==> src/rtl/div_pkg.sv <==
// Shared types and sizing helpers for the sequential restoring divider.
// Optional sign-magnitude support is enabled with SEQ_DIVIDER_SIGN_MAG_EN.
package div_pkg;

    typedef enum logic [1:0] {
        IDLE = 2'd0,
        RUN  = 2'd1,
        DONE = 2'd2
    } state_t;

    localparam int DIV_M_DEFAULT = 64;
    localparam int DIV_LATENCY   = DIV_M_DEFAULT;

    // The iteration counter must hold m-1.
    function automatic int cnt_width(input int w);
        return (w > 2) ? $clog2(w) : 1;
    endfunction

endpackage

==> src/rtl/div_step.sv <==
// One restoring-division iteration: shift in the next dividend bit, try to
// subtract the divisor, keep the difference only when it did not go negative.
module div_step #(
    parameter int m = 64
) (
    input  logic [m-1:0] p_in,
    input  logic         n_bit,
    input  logic [m-1:0] d,
    output logic [m:0]   p_out,
    output logic         q_bit
);

    logic [m:0]   shifted;
    logic [m+1:0] diff;

    // One spare bit above the m+1-bit step difference carries the borrow.
    always_comb begin
        shifted = {p_in, n_bit};
        diff    = {1'b0, shifted} - {2'b00, d};
        q_bit   = ~diff[m+1];
        p_out   = q_bit ? diff[m:0] : shifted;
    end

endmodule

==> src/rtl/seq_divider.sv <==
// Iterative radix-2 restoring divider with valid/ready handshakes on both sides.
// Define SEQ_DIVIDER_SIGN_MAG_EN to add sign-magnitude operand handling.
module seq_divider
    import div_pkg::*;
#(
    parameter int m = DIV_M_DEFAULT
) (
    input  logic         clk,
    input  logic         rst,
    input  logic         in_valid,
    output logic         in_ready,
    input  logic [m-1:0] dividend,
    input  logic [m-1:0] divisor,
    input  logic         sgn_n,
    input  logic         sgn_d,
    output logic         out_valid,
    input  logic         out_ready,
    output logic [m-1:0] quotient,
    output logic [m-1:0] remainder,
    output logic         sgn_q,
    output logic         sgn_r,
    output logic         div_by_zero,
    output logic [1:0]   dbg_state
);

    localparam int CW = cnt_width(m);

    // Handshake: a transfer happens on a rising edge where valid and ready
    // are both high; in_ready is high only in IDLE, out_valid only in DONE,
    // and DONE holds its outputs until out_ready is seen.
    state_t          state_q, state_d;
    logic [m-1:0]    n_q, n_d;
    logic [m-1:0]    d_q, d_d;
    logic [m:0]      p_q, p_d;
    logic [CW-1:0]   cnt_q, cnt_d;
    logic            dbz_q, dbz_d;
    logic [m:0]      step_p;
    logic            step_q;
    logic            unused_p_msb;

    div_step #(.m(m)) u_step (
        .p_in  (p_q[m-1:0]),
        .n_bit (n_q[m-1]),
        .d     (d_q),
        .p_out (step_p),
        .q_bit (step_q)
    );

    always_comb begin
        state_d = state_q;
        n_d     = n_q;
        d_d     = d_q;
        p_d     = p_q;
        cnt_d   = cnt_q;
        dbz_d   = dbz_q;
        case (state_q)
            IDLE: begin
                if (in_valid) begin
                    d_d = divisor;
                    if (divisor == '0) begin
                        n_d     = '1;
                        p_d     = {1'b0, dividend};
                        dbz_d   = 1'b1;
                        state_d = DONE;
                    end else begin
                        n_d     = dividend;
                        p_d     = '0;
                        cnt_d   = CW'(m - 1);
                        dbz_d   = 1'b0;
                        state_d = RUN;
                    end
                end
            end
            RUN: begin
                // Quotient bits enter at the LSB as dividend bits leave the MSB.
                n_d   = {n_q[m-2:0], step_q};
                p_d   = step_p;
                cnt_d = cnt_q - 1'b1;
                if (cnt_q == '0) begin
                    state_d = DONE;
                end
            end
            DONE: begin
                if (out_ready) begin
                    state_d = IDLE;
                end
            end
            default: state_d = IDLE;
        endcase
    end

    always_ff @(posedge clk) begin
        if (rst) begin
            state_q <= IDLE;
            n_q     <= '0;
            d_q     <= '0;
            p_q     <= '0;
            cnt_q   <= '0;
            dbz_q   <= 1'b0;
        end else begin
            state_q <= state_d;
            n_q     <= n_d;
            d_q     <= d_d;
            p_q     <= p_d;
            cnt_q   <= cnt_d;
            dbz_q   <= dbz_d;
        end
    end

    assign in_ready     = (state_q == IDLE);
    assign out_valid    = (state_q == DONE);
    assign quotient     = out_valid ? n_q : '0;
    assign remainder    = out_valid ? p_q[m-1:0] : '0;
    assign div_by_zero  = out_valid & dbz_q;
    assign dbg_state    = state_q;
    // The partial remainder stays below the divisor, so its top bit is always 0.
    assign unused_p_msb = p_q[m];

`ifdef SEQ_DIVIDER_SIGN_MAG_EN
    logic sgn_n_q, sgn_n_d;
    logic sgn_d_q, sgn_d_d;

    always_comb begin
        sgn_n_d = sgn_n_q;
        sgn_d_d = sgn_d_q;
        if (state_q == IDLE && in_valid) begin
            sgn_n_d = sgn_n;
            sgn_d_d = sgn_d;
        end
    end

    always_ff @(posedge clk) begin
        if (rst) begin
            sgn_n_q <= 1'b0;
            sgn_d_q <= 1'b0;
        end else begin
            sgn_n_q <= sgn_n_d;
            sgn_d_q <= sgn_d_d;
        end
    end

    // A zero magnitude never carries a negative sign.
    assign sgn_q = out_valid & (quotient != '0) & (dbz_q ? sgn_n_q : (sgn_n_q ^ sgn_d_q));
    assign sgn_r = out_valid & (remainder != '0) & sgn_n_q;
`else
    logic unused_sgn;
    assign unused_sgn = sgn_n ^ sgn_d;
    assign sgn_q      = 1'b0;
    assign sgn_r      = 1'b0;
`endif

endmodule

==> config.mk <==
export PLATFORM = ihp-sg13g2
export DESIGN_NAME = seq_divider
export DESIGN_NICKNAME = d
export VERILOG_FILES = /design/src/rtl/div_pkg.sv /design/src/rtl/div_step.sv /design/src/rtl/seq_divider.sv
export SDC_FILE = /design/constraint.sdc
export NUM_CORES = 1
export LEC_CHECK = 0
export ABC_AREA = 1
export BUFFER_PORTS_ARGS = -buffer_cell sg13g2_buf_4
export CAP_MARGIN = 15
export CORE_MARGIN = 18
export CORE_UTILIZATION = 25
export DETAILED_ROUTE_END_ITERATION = 12
export HOLD_SLACK_MARGIN = 0.02
export SLEW_MARGIN = 20
export SYNTH_ARGS = -nofsm -noshare
export SYNTH_HDL_FRONTEND = slang
export SYNTH_SLANG_ARGS = --single-unit
==> constraint.sdc <==
create_clock -name clk -period 3.7 [get_ports clk]
set_input_delay 0.555 -clock clk [delete_from_list [all_inputs] [get_ports clk]]
set_output_delay 0.555 -clock clk [all_outputs]
set_load 0.02 [all_outputs]
==> results.cfg, run 1 <==
[outcome]
outcome = completed

[sta]
fmax_mhz = 298.2
setup_viol_count_final = 0
timing.final.crit_period_ns = 3.354
maxSlewHeadroom_pct = 81.35
layout_worst_path_cycle_share_pct = 90.65
max_slew.worst_pin.slew_ns = 0.4676
fin_worst_skew_ns = 0.01099
grt_setup_unrepaired = no
fin_setup_tns_ns = 0
slew_violations = 0
final_hold_vios = 0
fanout_violations = 0

[global_routing]
grt_use_metal2_pct = 13.29
total_grt_usage_pct = 6.813
grt_start_max_net_pins = 9
gr-usage-metal3_pct = 13.81
via_count_of_the_first_global_routing_pass = 14890
grt_busiest_layer = Metal3
total_global_routing_overflow = 0
groute.layer.metal4.usage_pct = 0
wire_length_of_the_first_global_routing_pass_mm = 102.0
grt_antenna_before_repair = 0

[power]
power_per_cell_area_nw_per_um2 = 255.0
internal_power_mw = 5.759
vdd_drop_max_uv = 4279
switchingPower_mw = 2.670
sequentialPowerShare_pct = 41.9
clockPowerShare_pct = 24.4
leak_nw = 4575
switching_share_pct = 31.66
combPwrFrac_pct = 33.7

[final_layout]
syn_to_final_growth_pct = 26.08
final_std_cell_area_no_fill_um2 = 33070
fraction_of_final_layout_cells_sized_beyond_drive_strength_1_pct = 15.81
final_core_utilization_pct = 31.81
layout.nets = 2782
finalNonFillerCells = 2650
num_antenna_cells = 0
nFillCells = 7119

[clocking]
cts-root-to-sink-buffers = 3
cts.clk_slew.worst_paths_ns = 0.03
clock_tree.htree_level_count = 2
cts_root_buf = buf_16
worst_skew_pair.late_latency_ns = 0.26
cts.sink_count = 201
cts_made_buffers = 31
holdBufCountCts = 0
cts_tree = built

[critical_path]
worst-path-max-fanout = 8
criticalPathCategory = reg -> reg
crit_path_top_delay_cell = dfrbpq_1
crit_end = p_q[60]
r2r-start = p_q[0]
timing.reg2reg.setup_slack_ns = 0.35
critical_path_required_ns = 3.83
critical-path-max-stage-delay_ns = 0.25
worst-r2r-cell-count = 43
cp.arrival_ns = 3.49
r2r-end = p_q[60]
startpoint_type = flip-flop
setup.worst_path.start = p_q[0]
critical_path.most_common_cell = nand2_2
endpoint_kind = flip-flop

[floorplanning]
start_util_pct = 25.23
horizontal_die_dimension_um = 359.9
floorplan_die_area_um2 = 129500
die_h_um = 359.9
top_level_ports = 269
placeableCoreArea_um2 = 103900
rows = 85
tap_cells = 0

[route]
remaining_drc_errors = 0
postRouteAntennaNets = 0
postRouteWirelength_mm = 69.20
vias_per_cell = 5.352
drt-initial-drc-count = 541
num_vias = 14180
drt_pass1_iterations = 4
route.detailed.wl_per_inst_um = 26.11

[synth]
synth.lib_cells_used.distinct = 35
ys_warnings = 1
synth_top_area_cell = dfrbpq_1
postSynthAreaPerCell_um2 = 12.59
mappedNetlistArea_um2 = 26230
post_synth_main_area_contributors = dfrbpq_1, a21oi_1, nor2_1, inv_1, o21ai_1
postSynthCellCount = 2083
ys_seq_area_share_pct = 37.54
synth_top_area_share_pct = 37.54
dominantRegCellSynth = dfrbpq_1
synth-seq-cells = 201

[placement]
gp_routability_congestion = 0.5697
numPortBuffers = 264
cell_count_post_placement = 2614
detailed_place_hpwl_mm = 58.60
detailed_place.area_um2 = 31510

[worst_hold_path]
whs_path_depth = 2
hold_class = reg -> reg

[flow_run]
drv.max_cap_violation_count = 0
-- worst max-delay path, delay by kind of cell (launching register included) --
family	cells	cell delay [ns]
AO/OA/AOI/OAI	3	0.26
flip-flops	1	0.25
AND/OR/NAND/NOR	37	2.36
buffers and inverters	3	0.33
-- power by group through the flow --
stage / logic (mW) / registers (mW) / clock network, mW
2_1_floorplan: 2.19 / 3.51 / 0
3_3_place_gp: 2.80 / 3.55 / 0
3_5_place_dp: 2.82 / 3.56 / 0
4_1_cts: 2.84 / 3.53 / 2.08
5_1_grt: 3.18 / 3.56 / 2.16
6_report: 2.85 / 3.53 / 2.05
-- final cells by class --
cell class | count | area, um^2 | share of cell area (%)
clock buffers | 34 | 1542 | 4.664
clock inverters | 1 | 5.443 | 0.01646
inverters | 341 | 1923 | 5.816
multi-input cells | 1412 | 12930 | 39.09
flip-flops and latches | 201 | 9847 | 29.78
tie cells | 203 | 1473 | 4.455
repair buffers | 458 | 5349 | 16.18
-- cells in the mapped netlist (3+ instances only) --
master and instances:
buf_16 7, nor3_1 9, nand2b_1 14, buf_8 18
and2_1 8, nand2_1 65, a21oi_1 389, nor2b_1 11
nand2_2 72, nor2_1 438, nand3_1 25, nand4_1 4
nor2_2 3, nor4_1 15, inv_1 335, buf_1 96
xor2_1 4, dfrbpq_1 201, a21oi_2 24, o21ai_1 199
xnor2_1 56, a221oi_1 71
-- timing repair --
item,in CTS,in global routing
gates resized for setup,0,1
setup endpoints to repair,0,5
setup buffers,0,1
hold endpoints to repair,0,0
-- logic make-up after synthesis --
family	Yosys count	synth area share (%)
AND/OR/NAND/NOR	667	20.29
XOR/XNOR	60	3.321
buffers and inverters	468	13.11
flip-flops	201	37.54
other	2	0.05534
AO/OA/AOI/OAI	685	25.68
-- worst min-delay path by stage --
stage	from	to	slack [ns]
after detailed placement	d_q[50]	d_q[50]	0.29
final	d_q[50]	d_q[50]	0.30
after CTS	d_q[19]	d_q[19]	0.30
after floorplan	d_q[10]	d_q[10]	0.28
after global routing	d_q[55]	d_q[55]	0.31
after global placement	d_q[19]	d_q[19]	0.29
-- routing by layer --
layer,part of all wire (%),wire length [um]
Metal4,1.1,774
Metal5,0.069,48
Metal2,44,30210
Metal3,55,38170
-- through the flow --
step           setup WS (ns)  power (mW)  hold slack, ns
2_1_floorplan          1.001       5.708          0.2767
3_3_place_gp          0.3393       6.354          0.2900
3_5_place_dp          0.3314       6.378          0.2937
4_1_cts               0.3264       8.450          0.3012
5_1_grt             0.007138       8.904          0.3134
6_report              0.3460       8.433          0.2989
-- placed cells by master (no fill, tap or decap), drive strengths merged, types with 4 or more instances in the layout --
master  count
nor2      441
tiehi     201
nor3        9
dfrbpq    201
xor2        4
nand3      25
o21ai     199
nand2     137
xnor2      56
nor4       15
inv       342
nand2b     14
and2        8
buf       492
nand4       4
nor2b      11
a221oi     71
a21oi     413
-- sequential cells by signal, summed over array words and instances, names as in the netlist --
register,flops
cnt_q,6
dbg_state,2
dbz_q,1
n_q,64
d_q,64
p_q,64
Power figures use the tool's default switching activity.
==> run 2, diff against run 1 <==
--- a/config.mk
+++ b/config.mk
@@ -12,6 +12,7 @@
 export CORE_UTILIZATION = 25
 export DETAILED_ROUTE_END_ITERATION = 12
 export HOLD_SLACK_MARGIN = 0.02
+export MAX_ROUTING_LAYER = Metal4
 export SLEW_MARGIN = 20
 export SYNTH_ARGS = -nofsm -noshare
 export SYNTH_HDL_FRONTEND = slang
==> results.cfg, run 2 (synthesis results as in run 1) <==
[clocking]
cts_root_buf = buf_16
cts.sink_count = 201
cts.clk_slew.worst_paths_ns = 0.03
worst_skew_pair.late_latency_ns = 0.26
holdBufCountCts = 0
cts-root-to-sink-buffers = 3
cts_made_buffers = 31
clock_tree.htree_level_count = 2
cts_tree = built

[sta]
fanout_violations = 0
fin_setup_tns_ns = 0
timing.final.crit_period_ns = 3.337
fmax_mhz = 299.7
final_hold_vios = 0
grt_setup_unrepaired = no
final_critical_path_setup_slack_ns = 0.3631
fin_worst_skew_ns = 0.01153
setup_viol_count_final = 0
maxSlewHeadroom_pct = 81.85
max_slew.worst_pin.slew_ns = 0.4550
layout_worst_path_cycle_share_pct = 90.19
slew_violations = 0

[final_layout]
layout.nets = 2782
nFillCells = 7119
largestRegisters = d_q x64, n_q x64, p_q x64
finalNonFillerCells = 2650
final_core_utilization_pct = 31.81
layout_commonest_cell = nor2_1
fraction_of_final_layout_cells_sized_beyond_drive_strength_1_pct = 15.81
syn_to_final_growth_pct = 26.08
mostFrequentLayoutCells = nor2_1, a21oi_1, inv_1
num_antenna_cells = 0

[global_routing]
grt_antenna_before_repair = 0
total_grt_usage_pct = 9.394
grt_use_metal2_pct = 13.28
wire_length_of_the_first_global_routing_pass_mm = 102.1
grt_busiest_layer = Metal3
via_count_of_the_first_global_routing_pass = 15000
groute.layer.metal4.usage_pct = 0
gr-usage-metal3_pct = 13.82
total_global_routing_overflow = 0
grt_start_max_net_pins = 9

[placement]
cell_count_post_placement = 2614
preCtsSetupSlack_ns = 0.3314
gp_routability_congestion = 0.7155
numPortBuffers = 264
detailed_place_hpwl_mm = 58.60

[route]
drt-initial-drc-count = 595
postRouteAntennaNets = 0
route.detailed.wl_per_inst_um = 26.13
postRouteWirelength_mm = 69.24
remaining_drc_errors = 0
vias_per_cell = 5.366
num_vias = 14220
drt_pass1_iterations = 4

[power]
power_per_cell_area_nw_per_um2 = 255.0
leak_nw = 4575
vdd_drop_max_uv = 4258

[floorplanning]
top_level_ports = 269
start_util_pct = 25.23
die_h_um = 359.9
rows = 85
placeableCoreArea_um2 = 103900
horizontal_die_dimension_um = 359.9
floorplan_die_area_um2 = 129500
tap_cells = 0

[critical_path]
criticalPathCategory = reg -> reg
cp.arrival_ns = 3.47
critical_path_required_ns = 3.83
critical-path-max-stage-delay_ns = 0.25
worst-path-max-fanout = 8
timing.reg2reg.setup_slack_ns = 0.36
startpoint_type = flip-flop
crit_path_top_delay_cell = dfrbpq_1
critical_path.most_common_cell = nand2_2
endpoint_kind = flip-flop

[worst_hold_path]
hold_class = reg -> reg

[outcome]
outcome = completed

[flow_run]
drv.max_cap_violation_count = 0
[run 2: metrics by stage]
step	hold slack (ns)	area [um^2]	total power, mW
finish	0.2990	33070	8.432
detailed placement	0.2937	31510	6.378
global placement	0.2900	31510	6.354
global route	0.3134	33070	8.903
floorplan	0.2767	27690	5.708
CTS	0.3012	33060	8.450
[run 2: per-layer routing]
| metal | wire [um] | up-vias | part of all wire [%] |
|---|---|---|---|
| Metal5 | 0 | - | 0 |
| Metal2 | 30190 | 6191 | 44 |
| Metal4 | 787 | 0 | 1.1 |
| Metal3 | 38260 | 144 | 55 |
| Metal1 | - | 7886 | - |
[run 2: cell type report]
cell class              count  area [um^2]  area share (%)
flip-flops and latches    201         9847           29.78
multi-input cells        1412        12930           39.09
tie cells                 203         1473           4.455
clock inverters             1        5.443         0.01646
inverters                 341         1923           5.816
clock buffers              34         1542           4.664
repair buffers            458         5349           16.18
[run 2: critical path: cells and delay by family (launching register included)]
| kind | cells | cell delay (ns) |
|---|---|---|
| AOI/OAI and AO/OA | 5 | 0.45 |
| buffers and inverters | 4 | 0.40 |
| DFF | 1 | 0.25 |
| and+or+nand+nor | 35 | 2.09 |
[run 2: final timing paths]
kind,start,end,cells past startpoint
worst max-delay path,p_q[0],p_q[36],44
worst min-delay path,d_q[50],d_q[50],2
worst max register to register,p_q[0],p_q[36],44
worst min register to register,d_q[50],d_q[50],2
[run 2: power by group]
| part | switching (mW) | internal (mW) | total, mW |
|---|---|---|---|
| logic | 1.82 | 1.03 | 2.85 |
| registers | 0.137 | 3.40 | 3.53 |
| clock network | 0.709 | 1.34 | 2.05 |
[run 2: repair_timing]
| action | in CTS | in global routing |
|---|---|---|
| setup buffers | 0 | 1 |
| setup endpoints to repair | 0 | 5 |
| endpoints found under the hold margin | 0 | 0 |
| resized for setup | 0 | 1 |
==> run 3, diff against run 2 <==
--- a/config.mk
+++ b/config.mk
@@ -13,6 +13,7 @@
 export DETAILED_ROUTE_END_ITERATION = 12
 export HOLD_SLACK_MARGIN = 0.02
 export MAX_ROUTING_LAYER = Metal4
+export SKIP_LAST_GASP = 1
 export SLEW_MARGIN = 20
 export SYNTH_ARGS = -nofsm -noshare
 export SYNTH_HDL_FRONTEND = slang
==> constraint.sdc (replaced) <==
create_clock -name clk -period 3.9 [get_ports clk]
set_input_delay 0.585 -clock clk [delete_from_list [all_inputs] [get_ports clk]]
set_output_delay 0.585 -clock clk [all_outputs]
set_load 0.02 [all_outputs]
==> results.cfg, run 3 (synthesis results as in run 1) <==
[sta]
fin_worst_skew_ns = 0.008818
grt_setup_unrepaired = no
maxSlewHeadroom_pct = 84.94
timing.final.crit_period_ns = 3.428
slew_violations = 0
fmax_mhz = 291.7
fanout_violations = 0
fin_setup_tns_ns = 0
final_hold_vios = 0
max_slew.worst_pin.slew_ns = 0.3777
setup_viol_count_final = 0
finalHoldWorstSlack_ns = 0.2994
layout_worst_path_cycle_share_pct = 87.89

[route]
postRouteWirelength_mm = 69.02
num_vias = 14130
vias_per_cell = 5.355
route.detailed.wl_per_inst_um = 26.15
metal2_length_mm = 30.73
remaining_drc_errors = 0
metal4_wirelength_um = 689
metal3WireLength_mm = 37.59
postRouteAntennaNets = 0
drt-initial-drc-count = 547
drt_pass1_iterations = 5

[critical_path]
cp.depth = 44
criticalPathCategory = reg -> reg
endpoint_kind = flip-flop
worst-path-max-fanout = 8
timing.reg2reg.setup_slack_ns = 0.47
setup.worst_path.start = p_q[0]
r2r-end = p_q[11]
top_family_by_delay_on_critical_path = simple AND/OR/NAND/NOR gates
cp_num_buf_inv = 4
r2r-start = p_q[0]
crit_end = p_q[11]
critical_path.most_common_cell = nand2_2
critical_path_required_ns = 4.03
worst-r2r-cell-count = 44
critical-path-max-stage-delay_ns = 0.25
cp.arrival_ns = 3.56
startpoint_type = flip-flop
crit_path_top_delay_cell = dfrbpq_1

[final_layout]
mostFrequentLayoutCells = nor2_1, a21oi_1, inv_1
largestRegisters = d_q x64, n_q x64, p_q x64
layout_commonest_cell = nor2_1
fraction_of_final_layout_cells_sized_beyond_drive_strength_1_pct = 15.76
layout.nets = 2771
syn_to_final_growth_pct = 25.60
num_antenna_cells = 0

[global_routing]
grt_antenna_before_repair = 0
grt_start_max_net_pins = 9
via_count_of_the_first_global_routing_pass = 15200
total_grt_usage_pct = 9.432
total_global_routing_overflow = 0
wire_length_of_the_first_global_routing_pass_mm = 103.0

[worst_hold_path]
hold_class = reg -> reg

[clocking]
postCtsSetupBuffers = 0
cts.sink_count = 201
cts_root_buf = buf_16
cts.clk_slew.worst_paths_ns = 0.03
cts_made_buffers = 31
cts_tree = built
holdBufCountCts = 0
clock_tree.htree_level_count = 2
worst_skew_pair.late_latency_ns = 0.26
cts-root-to-sink-buffers = 3
cts_repair_resize_count = 0

[floorplanning]
horizontal_die_dimension_um = 359.9
die_h_um = 359.9
top_level_ports = 269
tap_cells = 0
rows = 85
floorplan_die_area_um2 = 129500
placeableCoreArea_um2 = 103900
start_util_pct = 25.23

[power]
switchingPower_mw = 2.518
switching_share_pct = 31.66
leak_nw = 4586
combPwrFrac_pct = 33.3
vdd_drop_max_uv = 3560
power_per_cell_area_nw_per_um2 = 241.5
clockPowerShare_pct = 24.5
sequentialPowerShare_pct = 42.2
internal_power_mw = 5.431

[flow_run]
drv.max_cap_violation_count = 0

[placement]
numPortBuffers = 264
gp_routability_congestion = 0.7133
detailed_place_hpwl_mm = 58.91

[outcome]
outcome = completed
[run 3: routing by layer]
metal	vias up	track usage, %	part of all wire, %
Metal1	7857	-	-
Metal2	6135	13.64	45
Metal3	141	13.62	54
Metal4	0	0	1.0
Metal5	-	-	0
[run 3: per-stage QoR]
step	power, mW	worst slack [ns]	instance area (um^2)	std cells	utilization (%)
floorplan	5.415	1.201	27690	2284	-
global placement	5.985	0.4714	31390	2604	30.20
detailed placement	6.012	0.4419	31390	2604	30.20
CTS	7.979	0.4398	32940	2639	31.69
global route	8.407	0.1319	32940	2639	31.69
finish	7.954	0.4724	32940	2639	31.69
[run 3: worst min-delay path by stage]
| stage | cells after the start | start | slack (ns) | to |
|---|---|---|---|---|
| 2_1_floorplan | 2 | d_q[10] | 0.28 | d_q[10] |
| 3_3_place_gp | 2 | d_q[48] | 0.29 | d_q[48] |
| 3_5_place_dp | 2 | d_q[48] | 0.29 | d_q[48] |
| 4_1_cts | 2 | d_q[48] | 0.30 | d_q[48] |
| 5_1_grt | 2 | d_q[48] | 0.32 | d_q[48] |
| 6_report | 2 | d_q[48] | 0.30 | d_q[48] |
[run 3: layout make-up]
cell class	count	area, um^2
repair buffers	447	5224
inverters	341	1923
flip-flops and latches	201	9847
clock inverters	1	5.443
clock buffers	34	1542
multi-input cells	1412	12930
fillers	7067	71000
tie cells	203	1473
[run 3: worst register-to-register path, delay by kind of cell, from the launching register on]
family	cells	stage delay (ns)
buffers and inverters	4	0.44
AOI/OAI and AO/OA	5	0.43
and+or+nand+nor	35	2.15
DFF	1	0.25
[run 3: power groups by stage]
stage          combinational [mW]  sequential (mW)  clock [mW]
4_1_cts                      2.65             3.35        1.97
6_report                     2.65             3.35        1.95
3_5_place_dp                 2.64             3.38           0
3_3_place_gp                 2.61             3.37           0
5_1_grt                      2.97             3.38        2.05
2_1_floorplan                2.08             3.33           0
